## src/rtl/cory_fifo_pkg.sv

```systemverilog
// Shared constants and elaboration helpers for the cory_fifo elastic buffer.
// Imported by the buffer top and its storage array.
package cory_fifo_pkg;

   localparam int CORY_FIFO_N_DEFAULT = 64;
   localparam int CORY_FIFO_D_DEFAULT = 4;

   // Smallest r with (1 << r) >= value; usable in parameter expressions.
   function automatic int clog2(input int value);
      int r;
      r = 0;
      for (int i = 0; i < 31; i++) begin
         if ((1 << i) < value) r = i + 1;
      end
      return r;
   endfunction

   function automatic bit depth_ok(input int depth);
      return (depth >= 2) && ((depth & (depth - 1)) == 0);
   endfunction

endpackage

```

## src/rtl/cory_fifo_mem.sv

```systemverilog
// D x N register array: synchronous write, asynchronous read,
// asynchronous clear of every entry on reset.
module cory_fifo_mem
   import cory_fifo_pkg::*;
#(
   parameter int N = CORY_FIFO_N_DEFAULT,
   parameter int D = CORY_FIFO_D_DEFAULT,
   parameter int A = clog2(D)
) (
   input  logic         clk,
   input  logic         reset,
   input  logic         we_i,
   input  logic [A-1:0] waddr_i,
   input  logic [N-1:0] wdata_i,
   input  logic [A-1:0] raddr_i,
   output logic [N-1:0] rdata_o
);

   logic [N-1:0] mem_q [D];

   always_ff @(posedge clk or posedge reset) begin
      if (reset) begin
         for (int i = 0; i < D; i++) mem_q[i] <= '0;
      end else if (we_i) begin
         mem_q[waddr_i] <= wdata_i;
      end
   end

   assign rdata_o = mem_q[raddr_i];

endmodule

```

## src/rtl/cory_fifo.sv

```systemverilog
// First-word-fall-through valid/ready elastic buffer between cory_s2p and
// cory_slave. Pointers are A+1 bits so full and empty are distinguishable.
module cory_fifo
   import cory_fifo_pkg::*;
#(
   parameter int N = CORY_FIFO_N_DEFAULT,
   parameter int D = CORY_FIFO_D_DEFAULT,
   localparam int A = clog2(D)
) (
   input  logic         clk,
   input  logic         reset,
   input  logic         i_a_v,
   input  logic [N-1:0] i_a_d,
   output logic         o_a_r,
   output logic         o_z_v,
   output logic [N-1:0] o_z_d,
   output logic [A:0]   o_z_s,
   input  logic         i_z_r
);

   if (!depth_ok(D)) begin : g_bad_depth
      $error("ERROR: cory_fifo depth D must be a power of 2 and at least 2");
   end

   // Handshake: a word moves when valid and ready are both high at a rising
   // edge. Ready never depends on valid in the same cycle, on either side.
   logic [A:0] wr_ptr_q, wr_ptr_d;
   logic [A:0] rd_ptr_q, rd_ptr_d;
   logic       a_r_q, a_r_d;
   logic       push, pop;
   logic       full_d;

   assign push  = i_a_v & a_r_q;
   assign pop   = o_z_v & i_z_r;

   assign o_a_r = a_r_q;
   assign o_z_v = (wr_ptr_q != rd_ptr_q);
   assign o_z_s = wr_ptr_q - rd_ptr_q;

   always_comb begin
      wr_ptr_d = wr_ptr_q;
      rd_ptr_d = rd_ptr_q;
      if (push) wr_ptr_d = wr_ptr_q + 1'b1;
      if (pop)  rd_ptr_d = rd_ptr_q + 1'b1;
      // Ready is the registered complement of the post-edge full flag, so a
      // pop from a full buffer reopens the input only on the following cycle.
      full_d = (wr_ptr_d[A-1:0] == rd_ptr_d[A-1:0]) && (wr_ptr_d[A] != rd_ptr_d[A]);
      a_r_d  = !full_d;
   end

   always_ff @(posedge clk or posedge reset) begin
      if (reset) begin
         wr_ptr_q <= '0;
         rd_ptr_q <= '0;
         a_r_q    <= 1'b0;
      end else begin
         wr_ptr_q <= wr_ptr_d;
         rd_ptr_q <= rd_ptr_d;
         a_r_q    <= a_r_d;
      end
   end

   cory_fifo_mem #(
      .N (N),
      .D (D),
      .A (A)
   ) u_mem (
      .clk     (clk),
      .reset   (reset),
      .we_i    (push),
      .waddr_i (wr_ptr_q[A-1:0]),
      .wdata_i (i_a_d),
      .raddr_i (rd_ptr_q[A-1:0]),
      .rdata_o (o_z_d)
   );

`ifndef SYNTHESIS
   // A stalled head word must not move or change until the consumer takes it.
   hold_while_stalled : assert property (
      @(posedge clk) disable iff (reset)
      (o_z_v && !i_z_r) |=> (o_z_v && $stable(o_z_d))
   ) else $error("ERROR: cory_fifo output changed while stalled");
`endif

endmodule

```

## config.mk

```make
export PLATFORM = asap7
export DESIGN_NAME = cory_fifo
export DESIGN_NICKNAME = d
export VERILOG_FILES = /design/src/rtl/cory_fifo_pkg.sv /design/src/rtl/cory_fifo_mem.sv /design/src/rtl/cory_fifo.sv
export SDC_FILE = /design/constraint.sdc
export NUM_CORES = 1
export LEC_CHECK = 0
export BUFFER_PORTS_ARGS = -buffer_cell BUFx2_ASAP7_75t_R
export CAP_MARGIN = 20
export CORE_MARGIN = 2
export CORE_UTILIZATION = 45
export CORNER = WC
export CTS_CLUSTER_DIAMETER = 10
export CTS_CLUSTER_SIZE = 16
export DETAILED_ROUTE_END_ITERATION = 16
export PLACE_DENSITY = 0.65
export REMOVE_ABC_BUFFERS = 1
export SYNTH_ARGS = -nofsm -noshare
export SYNTH_HDL_FRONTEND = slang
export SYNTH_SLANG_ARGS = --single-unit
export TNS_END_PERCENT = 50
```

## constraint.sdc

```tcl
# times in ps, capacitances in fF
create_clock -name clk -period 1350 [get_ports clk]
set_input_delay 0 -clock clk [delete_from_list [all_inputs] [get_ports clk]]
set_output_delay 0 -clock clk [all_outputs]
set_load 1 [all_outputs]
```

Yosys cells after proc, flatten, opt, wreduce, memory -nomap -nowiden --
Index checks and enable logic that the tools add are counted. Widths: inputs -> output; s select.
Operators by class: bitwise logic cells 4, mux-type cells 8, shift operators 0, reduce and logical (&&, ||, !) cells 3, add/sub/neg operators 3, multiply operators 0, equal/unequal tests 3, divide/modulo/power cells 0, $lt $le $gt $ge 3
Operator list (number):
- $bwmux 256 | 1
- $mux 64 | 3
- $bmux 64 s2 | 1
- $demux 64 s2 | 1
- $add 3x1->3 const B | 2
- $ge 3x3->1 const B | 2
- $mux 3 | 2
- $not 2->3 | 2
- $lt 3x1->1 const B | 1
- $ne 3x3->1 | 1
- $sub 3x3->3 | 1
- $and 1x1->1 | 2
- $eq 2x2->1 | 1
- $logic_and 1x1->1 | 2
- $logic_not 1->1 | 1
- $ne 1x1->1 | 1
Storage, ports and cells: RAM bits 0, bits in latches 0, register bits after elaboration 263, memory bits (read-only) 0, memories kept 0, word-level logic and storage cells 31, input port bits 68, output and inout bits 69

Logic depth before layout (Yosys ltp) --
Gate-level depths: netlist of the first run.
depth after elaboration 6, depth in mapped cells 7, depth with buffers taken out 6

By module --
From an unflattened synthesis of the first run, not the netlist that was laid out.
Unflattened totals: cells, all modules 1471, area total of the unflattened synthesis 207.736 µm²
By module, submodules not included:
- cory_fifo_mem | times used 1, area an instance 200.752 µm², sequential area each 97.044 µm², cells each 1423
- cory_fifo | times used 1, area an instance 6.984 µm², sequential area each 2.654 µm², cells each 48

Least setup slack after synthesis of the first run --
Ideal clock, no wire load.
path kind flip-flop to flip-flop, from register rd_ptr_q[1], to register a_r_q (netlist: o_a_r), stages on the path, launching flop included 8, path buffers 1, period minus slack after synthesis 400.4 ps, setup slack 949.6 ps, data required time 1313.1 ps, arrival 363.5 ps, library setup time 36.9 ps, cell sequence DFFASRHQNx1 BUFx2 XNOR2x2 AO31x2 AND3x1 AOI211x1 OA22x2 NOR2x2
Between the ends: word-level cells in the longest chain between the ends 6, elaborated cells on any way between the ends 8, classes of those cells add/sub: 1; eq/ne: 3; mux: 1; bitwise: 1; reduce/logical: 2
RTL lines:
- from (decl) | RTL line cory_fifo.sv:28 | logic [A:0] rd_ptr_q, rd_ptr_d;
- from (signal assigned) | RTL line cory_fifo.sv:58 | rd_ptr_q <= rd_ptr_d;
- branches (longest 2 deep; another with $add 3x1->3)
- $mux 3 (*) | RTL line cory_fifo.sv:44 | if (pop) rd_ptr_d = rd_ptr_q + 1'b1;
- $eq 2x2->1 or $ne 1x1->1 (tied branches) | RTL line cory_fifo.sv:47 | full_d = (wr_ptr_d[A-1:0] == rd_ptr_d[A-1:0]) && (wr_ptr_d[A] != rd_ptr_d[A]);
- $logic_and 1x1->1 (*) | RTL line cory_fifo.sv:47
- $logic_not 1->1 (*) | RTL line cory_fifo.sv:48 | a_r_d = !full_d;
- named net a_r_d | RTL line cory_fifo.sv:29 | logic a_r_q, a_r_d;
- to (signal assigned) | RTL line cory_fifo.sv:59 | a_r_q <= a_r_d;
- to (decl) | RTL line cory_fifo.sv:29
Mark *: on every way through the listed nets, which the timed path passes. A chain may end at the register's enable or synchronous reset.

Final worst setup path of the first run --
from register rd_ptr_q[1], to output port o_z_d[63]
Between the ends: word-level cells in the longest chain between the ends 4
RTL lines:
- $not 2->3 (implied by the code) | RTL line cory_fifo_mem.sv:29 | assign rdata_o = mem_q[raddr_i];
- $bmux 64 s2 | RTL line cory_fifo_mem.sv:29
- $mux 64 (implied by the code) (2 in series) | RTL line cory_fifo_mem.sv:29
- to (decl) | RTL line cory_fifo.sv:16 | output logic [N-1:0] o_z_d,
No other way between the ends. The select of a mux whose other input is x is not followed.

==> results.sh, run 1 <==
export IMPL_status="complete, no violations"
export IMPL_fp_dieH_um=24.8
export IMPL_syn_area_um2=195
export IMPL_clockRootBuffer="BUFx4"
export IMPL_dpl_worst_slack_ps=699
export IMPL_layout_commonest_cell="BUFx2"
export IMPL_cap_viol_max_count=0
export IMPL_finalCritPeriodShare_pct=55.8
export IMPL_area_delta_synth_final_pct=26.9
export IMPL_p_per_area_nw_per_um2=4160
export IMPL_pin_count=137
export IMPL_insertion_delay_ps=138
export IMPL_synth_avg_cell_area_um2=0.149
export IMPL_slew_headroom_pct=18.6
export IMPL_crit_slowest_cell="INVx4"
export IMPL_rsz0062_at_grt="no"
export IMPL_wl_m4_um=419
export IMPL_synth_cells=1308
export IMPL_drtPass1Iterations=4
export IMPL_coreArea_um2=426
export IMPL_drtIter0Drc=232
export IMPL_hold_slack_ps=7.29
export IMPL_ys_seq_area_share_pct=51.0
export IMPL_drc=0
export IMPL_finalPower_w=0.00103
export IMPL_setup_ws_ps=597
export IMPL_yosysTopAreaCellShare_pct=51.0
export IMPL_drv_slew=0
export IMPL_diodes=0
export IMPL_grt_pass1_wl_um=7010
export IMPL_io_buffers=136
export IMPL_hold_class="input port to flip-flop"
export IMPL_fin_tns_setup_ps=0
export IMPL_initial_utilization_pct=45.9
export IMPL_crit_family="buffers and inverters"
export IMPL_ys_seq_elements=263
export IMPL_path_max_fanout=79
export IMPL_crit_buf_inv=4
export IMPL_ys_types=29
export IMPL_cts_sinks=263
export IMPL_routed_wl_um=4400
export IMPL_via_per_inst=6.73
export IMPL_htree_levels=1
export IMPL_setup_violations=0
export IMPL_wl_m3_um=2150
export IMPL_finClkSkew_ps=9.03
export IMPL_grt_use_total_pct=8.41
export IMPL_routedWlPerCell_um=2.01
export IMPL_start_kind="flip-flop"
export IMPL_cts_tree="built"
export IMPL_dieArea_um2=617
export IMPL_slowest_delay_ps=146
export IMPL_fp_row_count=76
export IMPL_clk_transition_reported_paths_ps=29
export IMPL_cts_buffers=20
export IMPL_yosysTopAreaCell="DFFASRHQNx1"
export IMPL_post_dp_hpwl_um=2520
export IMPL_crit_required_ps=1350
export IMPL_dr_total_vias=14700
export IMPL_min_period_ps=753
export IMPL_wirelength_m2_um=1740
export IMPL_hold_violations=0
export IMPL_final_cell_mix="527 x BUFx2, 263 x DFFASRHQNx1, 263 x TIEHIx1"
export IMPL_cts_buffer_depth=3
export IMPL_die_x_um=24.8
export IMPL_synth_area_leaders="DFFASRHQNx1 51%, OA21x2 13%, NAND2x1 12%"
export IMPL_nNetsFinal=2104
export IMPL_cp_cell_sequence="BUFx5, INVx4, BUFx3, OAI21x1, AO21x1, BUFx2"
export IMPL_drive_gt1_share_pct=50.9
export IMPL_postRouteAntennaNets=0
export IMPL_overflow=0
export IMPL_cp_arrival_ps=753
export IMPL_cts_setup_buffers=0
export IMPL_power_leakage_nw=2260
export IMPL_tightest_slew_ps=260
export IMPL_endpoint_kind="output port"
export IMPL_finalWeightedCongestion=0.536
export IMPL_grt_max_degree=80
export IMPL_ir_drop_uv=2350
export IMPL_grt_pass1_vias=13400
export IMPL_yosysWarnings=1
export IMPL_worstSetupPathType="flip-flop to output port"
export IMPL_cts_hold_buf=363
export IMPL_max_freq_mhz=1330
-- cell usage after synthesis, drive strengths merged --
library cell	instances
OAI21	64
NAND3	1
AO31	1
OR5	1
OR4	2
OR2	128
NAND2	260
OA211	65
OR3	1
DFFASRHQN	263
AND2	3
AND4	1
XOR2	2
AO21	65
INV	75
FA	1
BUF	100
OA21	257
AOI21	1
OA22	1
AOI211	2
XNOR2	7
AND3	4
TIEHI	1
NOR2	2
-- registers in the layout (all words and copies together) (netlist names) --
signal / count
o_a_r: 1
wr_ptr_q: 3
rd_ptr_q: 3
u_mem.mem_q: 256
-- kinds of logic after synthesis --
kind of cell / share of synthesized area (%)
compound gates: 24.5
xor+xnor: 0.738
fa+ha+maj: 0.104
buf+inv: 5.53
flops: 51.0
other cells: 0.0224
simple gates: 18.1
-- path summary, 6_finish.rpt --
| kind | cells after the start | from | endpoint | slack (ps) |
|---|---|---|---|---|
| setup / recovery | 6 | rd_ptr_q[1] | o_z_d[63] | 597 |
| hold / removal | 6 | i_a_d[5] | u_mem.mem_q[133] | 7 |
| setup reg to reg | 5 | wr_ptr_q[1] | u_mem.mem_q[15] | 687 |
| hold reg to reg | 2 | u_mem.mem_q[79] | u_mem.mem_q[79] | 100 |
| max in group asynchronous | 8 | reset | u_mem.mem_q[15] | 1054 |
| min in group asynchronous | 7 | reset | u_mem.mem_q[234] | 11 |
-- worst reg2reg max path, stage delays in order (launching register included) --
cell	delay, ps
DFFASRHQNx1	131
OR4x1	69
BUFx5	79
INVx3	127
BUFx2	147
OA21x2	78
-- final cells by class --
| cell class | instances | area (um^2) |
|---|---|---|
| Inverter | 75 | 3.44 |
| Tap cell | 152 | 4.43 |
| Multi-Input combinational cell | 869 | 84.9 |
| Fill cell | 2252 | 178 |
| Timing Repair Buffer | 543 | 40.2 |
| Tie cell | 263 | 11.5 |
| Sequential cell | 263 | 99.7 |
| Clock inverter | 1 | 0.117 |
| Clock buffer | 22 | 3.63 |
-- report_power, final --
part | internal, W | switching, W | leakage (nW)
Combinational | 0.000313 | 0.000244 | 1470
Sequential | 0.000317 | 0.0000573 | 714
Clock | 0.0000409 | 0.0000561 | 69.8
Total | 0.000671 | 0.000357 | 2260
-- metrics by stage --
step           std cells  utilization [%]  instance area [um^2]
2_1_floorplan       1470                -                   199
3_3_place_gp        1777             50.7                   216
3_5_place_dp        1777             50.7                   216
4_1_cts             2163             57.8                   246
5_1_grt             2188             58.3                   248
6_report            2188             58.3                   248
-- layer usage --
| layer | GRT usage (%) | share of wire [%] |
|---|---|---|
| M2 | 20.7 | 40 |
| M3 | 17.3 | 49 |
| M4 | 1.87 | 9.5 |
| M5 | 1.12 | 2.1 |
| M6 | 0 | 0 |
| M7 | 0 | 0 |
Note: power is estimated with default switching activity, not from simulation.
==> run 2, diff against run 1 <==
- ABC_AREA: unset -> 1
- PLACE_DENSITY: 0.65 -> 0.67
- clock period: 1350 -> 610 ps (I/O delays scaled with it)
==> run 2 against run 1 <==
Compared with the run above:
- sequential share of layout area increased by 0.41 points
- register-to-register slack got worse by 590 ps
- clock skew increased by 3.8 ps
- area after synthesis decreased by 2.3%
- count of clock-buffer cells in the layout decreased by 1
- global-route usage increased by 0.29 points
- cell count increased by 0.91%
- die area decreased by 1.9%
- critical path type unchanged
- largest power group unchanged
==> results.sh, run 2 <==
export IMPL_coreArea_um2=416
export IMPL_pin_count=137
export IMPL_synth_ff_type="DFFASRHQNx1"
export IMPL_drc=0
export IMPL_clockRootBuffer="BUFx4"
export IMPL_initial_utilization_pct=46.0
export IMPL_cts_buffer_depth=3
export IMPL_grt_max_degree=66
export IMPL_synth_area_leaders="DFFASRHQNx1 52%, AO21x1 10%, NOR2x1 6.7%"
export IMPL_fp_row_count=75
export IMPL_largestRegisters="u_mem.mem_q (256), rd_ptr_q (3), wr_ptr_q (3)"
export IMPL_min_period_ps=578
export IMPL_final_cell_mix="546 x BUFx2, 263 x DFFASRHQNx1, 263 x TIEHIx1"
export IMPL_nNetsFinal=2127
export IMPL_top_register="u_mem.mem_q"
export IMPL_syn_area_um2=191
export IMPL_diodes=0
export IMPL_ys_seq_elements=263
export IMPL_ys_seq_area_share_pct=52.2
export IMPL_ys_types=27
export IMPL_status="complete, no violations"
export IMPL_hold_violations=0
export IMPL_yosysTopAreaCell="DFFASRHQNx1"
export IMPL_io_buffers=136
export IMPL_fp_dieH_um=24.6
export IMPL_crit_required_ps=610
export IMPL_drtIter0Drc=401
export IMPL_grt_pass1_wl_um=7100
export IMPL_area_delta_synth_final_pct=28.5
export IMPL_endpoint_kind="output port"
export IMPL_start_kind="flip-flop"
export IMPL_setup_violations=0
export IMPL_yosysWarnings=1
export IMPL_layout_commonest_cell="BUFx2"
export IMPL_finalPower_w=0.00214
export IMPL_routed_wl_um=4490
export IMPL_clk_transition_reported_paths_ps=33
export IMPL_post_dp_hpwl_um=2640
export IMPL_rsz0062_at_grt="no"
export IMPL_slew_headroom_pct=35.9
export IMPL_grt_use_total_pct=8.70
export IMPL_max_freq_mhz=1730
export IMPL_dieArea_um2=605
export IMPL_largest_reg_flops=256
export IMPL_tightest_slew_ps=205
export IMPL_worstSetupPathType="flip-flop to output port"
export IMPL_async_reset_ff_share_pct=100
export IMPL_hold_class="input port to flip-flop"
export IMPL_postRouteAntennaNets=0
export IMPL_cts_sinks=263
export IMPL_finalWeightedCongestion=0.551
export IMPL_grt_pass1_vias=13600
export IMPL_drive_gt1_share_pct=34.2
export IMPL_power_leakage_nw=2150
export IMPL_finClkSkew_ps=12.9
export IMPL_overflow=0
export IMPL_cts_tree="built"
export IMPL_p_per_area_nw_per_um2=8720
export IMPL_ir_drop_uv=3570
export IMPL_cap_viol_max_count=0
export IMPL_finalInstanceArea_um2=245
export IMPL_synth_avg_cell_area_um2=0.147
export IMPL_yosysTopAreaCellShare_pct=52.2
export IMPL_yosysMostFrequentCell="DFFASRHQNx1"
export IMPL_finalCritPeriodShare_pct=94.7
export IMPL_regToRegSetupSlack_ps=98
export IMPL_routedWlPerCell_um=2.03
export IMPL_cp_arrival_ps=578
export IMPL_synth_cells=1302
export IMPL_dr_total_vias=14700
export IMPL_cts_buffers=20
export IMPL_insertion_delay_ps=143
export IMPL_drv_slew=0
export IMPL_htree_levels=1
export IMPL_path_max_fanout=43
export IMPL_die_x_um=24.6
export IMPL_drtPass1Iterations=4
export IMPL_via_per_inst=6.65
export IMPL_synth_common_cells="263 x DFFASRHQNx1, 228 x AO21x1, 178 x INVx1"
export IMPL_dpl_cell_area_um2=212
## run 2: cell count changes in the layout (fill, tap and decap cells not counted), sizes merged, moves of 24 or more
cell / delta
OA21: -164
NAND2: -153
BUF: +24
OAI21: -57
INV: +103
OR2: -128
NOR2: +144
AO21: +163
AND3: +26
OA211: -65
AOI21: +68
AO221: +64
## run 2: critical path, stage by stage, from the launching register on
cell and delay (ps):
DFFASRHQNx1 125, BUFx2 66, NOR2x1 28, BUFx4 87, AO221x1 74, BUFx2 35
## run 2: cells by family (layout without fill, tap and decap cells)
logic type,count (synthesis),count (layout),synth area share (%)
AO/OA/AOI/OAI,461,461,24.9
XOR/XNOR,10,10,0.840
adder cells (fa/ha/maj),1,1,0.107
buffers and inverters,275,769,8.16
flip-flops,263,263,52.2
other,1,263,0.0229
AND/OR/NAND/NOR,291,291,13.7
## run 2: repair_timing
| item | in CTS | in global routing |
|---|---|---|
| setup endpoints to repair | 59 | 6 |
| hold endpoints to repair | 317 | 87 |
| setup buffers | 3 | 0 |
| hold buffers | 364 | 35 |
| resized for setup | 2 | 2 |
| pin swaps | 0 | 0 |
## run 2: layout make-up
type                       count  area (um^2)
tie                          263         11.5
timing repair buffer         568         42.4
sequential                   263         99.7
tap                          150         4.37
multi-input combinational    763         75.7
clock inverter                 1        0.350
clock buffer                  21         3.46
fill                        2175          170
inverter                     179         7.96
## run 2: per-stage QoR
step	utilization [%]	std cells	hold WS [ps]	setup TNS, ps	setup WS, ps
after global placement	51.0	1784	41.6	0	138
after CTS	58.4	2173	-105	0	9.86
after global routing	59.1	2208	0.217	0	7.38
final	59.1	2208	8.20	0	32.4
after detailed placement	51.0	1784	41.6	0	135
after floorplan	-	1468	10.6	-321155	-893
## run 2: worst paths after layout
check                           startpoint          endpoint  cells after the start
setup / recovery               rd_ptr_q[1]         o_z_d[18]                      5
hold / removal                   i_a_d[26]  u_mem.mem_q[154]                      6
setup reg to reg               wr_ptr_q[0]  u_mem.mem_q[184]                      8
hold reg to reg            u_mem.mem_q[19]   u_mem.mem_q[19]                      2
max in group asynchronous            reset  u_mem.mem_q[180]                      7
min in group asynchronous            reset   u_mem.mem_q[32]                      7
## run 2: report_power, final
group | switching [W] | internal, W
clock network | 0.000125 | 0.0000865
registers | 0.000113 | 0.000679
logic | 0.000556 | 0.000579
total | 0.000794 | 0.00134
## run 2: routing by layer
| metal | wire length [um] | share of wire [%] | vias to the layer above | track usage, % |
|---|---|---|---|---|
| M1 | - | - | 5502 | - |
| M2 | 1680 | 37 | 8166 | 20.9 |
| M3 | 2230 | 50 | 898 | 18.0 |
| M4 | 468 | 10 | 117 | 1.93 |
| M5 | 118 | 2.6 | 0 | 1.65 |
| M6 | 0 | 0 | 0 | 0 |
| M7 | 0 | 0 | - | 0 |
==> run 3, diff against run 2 <==
- PLACE_DENSITY: 0.67 -> 0.75
==> run 3 against run 2 <==
Compared with the run above:
- worst setup slack gained 3.4 ps
- non-clock buffer count shrank 4
- global-route usage is essentially flat
- critical path type unchanged
- largest cell class unchanged
==> results.sh, run 3 (synthesized netlist as in run 2, its figures left out) <==
export IMPL_fp_row_count=75
export IMPL_routedWlPerCell_um=2.06
export IMPL_post_dp_hpwl_um=2750
export IMPL_grt_pass1_wl_um=7110
export IMPL_worstSetupPathType="flip-flop to output port"
export IMPL_crit_slowest_cell="DFFASRHQNx1"
export IMPL_die_x_um=24.6
export IMPL_cts_buffers=20
export IMPL_pin_count=137
export IMPL_cap_viol_max_count=0
export IMPL_clockRootBuffer="BUFx4"
export IMPL_comb_power_share_pct=53.1
export IMPL_routed_wl_um=4540
export IMPL_drive_gt1_share_pct=34.0
export IMPL_coreArea_um2=416
export IMPL_p_sw_w=0.000801
export IMPL_postRouteAntennaNets=0
export IMPL_nNetsFinal=2123
export IMPL_max_freq_mhz=1740
export IMPL_fp_dieH_um=24.6
export IMPL_fin_tns_setup_ps=0
export IMPL_status="complete, no violations"
export IMPL_diodes=0
export IMPL_internal_power_w=0.00135
export IMPL_io_buffers=136
export IMPL_min_period_ps=574
export IMPL_final_cell_mix="534 x BUFx2, 263 x DFFASRHQNx1, 263 x TIEHIx1"
export IMPL_power_leakage_nw=2160
export IMPL_cp_cell_sequence="INVx4, BUFx6f, NAND2x1, FAx1, INVx1, BUFx2"
export IMPL_slowest_delay_ps=121
export IMPL_clock_power_share_pct=10.0
export IMPL_largest_reg_flops=256
export IMPL_dpl_worst_slack_ps=122
export IMPL_grt_pass1_vias=13500
export IMPL_grt_max_degree=64
export IMPL_cts_buffer_depth=3
export IMPL_initial_utilization_pct=46.0
export IMPL_setup_ws_ps=35.8
export IMPL_setup_violations=0
export IMPL_area_delta_synth_final_pct=28.5
export IMPL_crit_family="buffers and inverters"
export IMPL_insertion_delay_ps=143
export IMPL_largestRegisters="u_mem.mem_q (256), rd_ptr_q (3), wr_ptr_q (3)"
export IMPL_start_kind="flip-flop"
export IMPL_swShare_pct=37.2
export IMPL_clk_transition_reported_paths_ps=33
export IMPL_path_max_fanout=32
export IMPL_slew_headroom_pct=28.4
export IMPL_finalInstanceArea_um2=245
export IMPL_endpoint_kind="output port"
export IMPL_cts_setup_buffers=0
export IMPL_crit_buf_inv=4
export IMPL_hold_class="input port to flip-flop"
export IMPL_tightest_slew_ps=229
export IMPL_drtPass1Iterations=4
export IMPL_dr_total_vias=14900
export IMPL_drc=0
export IMPL_cts_sinks=263
export IMPL_dpl_cell_area_um2=213
export IMPL_htree_levels=1
export IMPL_overflow=0
export IMPL_seq_power_share_pct=36.9
export IMPL_top_register="u_mem.mem_q"
export IMPL_cts_tree="built"
export IMPL_drv_slew=0
export IMPL_finalWeightedCongestion=0.562
export IMPL_finClkSkew_ps=14.2
export IMPL_layout_commonest_cell="BUFx2"
export IMPL_grt_use_total_pct=8.71
export IMPL_cp_arrival_ps=574
export IMPL_drtIter0Drc=436
export IMPL_crit_required_ps=610
export IMPL_dieArea_um2=605
export IMPL_via_per_inst=6.75
export IMPL_utilization_pct=59.1
export IMPL_rsz0062_at_grt="no"
export IMPL_ir_drop_uv=3560
export IMPL_hold_violations=0
export IMPL_finalCritPeriodShare_pct=94.1
export IMPL_p_per_area_nw_per_um2=8770
## run 3: cell types whose count changed in the layout (fill, tap and decap cells not counted), moves of 2 or more
cell,previous run,this run
BUFx4,5,3
BUFx5,8,3
BUFx6f,6,13
BUFx3,5,13
BUFx2,546,534
## run 3: power groups by stage
stage / combinational, W / sequential [W] / clock (W)
after floorplan: 0.000844 / 0.000810 / 0
after global placement: 0.00104 / 0.000799 / 0
after detailed placement: 0.00105 / 0.000802 / 0
after CTS: 0.00114 / 0.000794 / 0.000217
after global routing: 0.00121 / 0.000804 / 0.000230
final: 0.00114 / 0.000795 / 0.000215
## run 3: final cells by class
cell class | count | area (um^2)
clock buffers | 22 | 3.66
clock inverters | 1 | 0.102
fillers | 2064 | 170
inverters | 179 | 7.96
multi-input cells | 763 | 75.7
flip-flops and latches | 263 | 99.7
well taps | 150 | 4.37
tie cells | 263 | 11.5
repair buffers | 564 | 42.5
## run 3: repair_timing
action / 4_1_cts / 5_1_grt
resized for setup: 1 / 4
endpoints found under the setup margin: 1 / 36
hold buffers: 365 / 21
hold endpoints to repair: 320 / 78
## run 3: worst paths after layout
path                                         end             start  cells past startpoint  slack, ps
worst max-delay path                    o_z_s[1]       rd_ptr_q[0]                      6         36
worst min-delay path                 wr_ptr_q[0]             i_a_v                      7          5
worst max register to register  u_mem.mem_q[181]       wr_ptr_q[0]                      7         96
worst min register to register  u_mem.mem_q[204]  u_mem.mem_q[204]                      2        101
max in group asynchronous        u_mem.mem_q[91]             reset                      6        515
min in group asynchronous       u_mem.mem_q[103]             reset                      6         12
## run 3: worst reg2reg max path, stage delays in order (launching register included)
cell	delay (ps)
DFFASRHQNx1	129
INVx1	54
NAND2x1	36
NOR2x1	74
BUFx3	93
NOR2x1	45
AO21x1	37
BUFx2	30
## run 3: stage by stage
| stage | hold slack, ps | total power (W) | std cells |
|---|---|---|---|
| after floorplan | 10.6 | 0.00165 | 1468 |
| after global placement | 41.1 | 0.00184 | 1796 |
| after detailed placement | 41.4 | 0.00185 | 1796 |
| after CTS | -86.5 | 0.00215 | 2184 |
| after global routing | 0.0587 | 0.00224 | 2205 |
| final | 5.18 | 0.00215 | 2205 |
## run 3: metal layers
| layer | up-vias | global-route usage, % | routed length, um |
|---|---|---|---|
| M5 | 0 | 1.50 | 114 |
| M7 | - | 0 | 0 |
| M2 | 8222 | 21.0 | 1660 |
| M1 | 5495 | - | - |
| M6 | 0 | 0 | 0 |
| M3 | 1049 | 17.7 | 2210 |
| M4 | 119 | 2.20 | 561 |
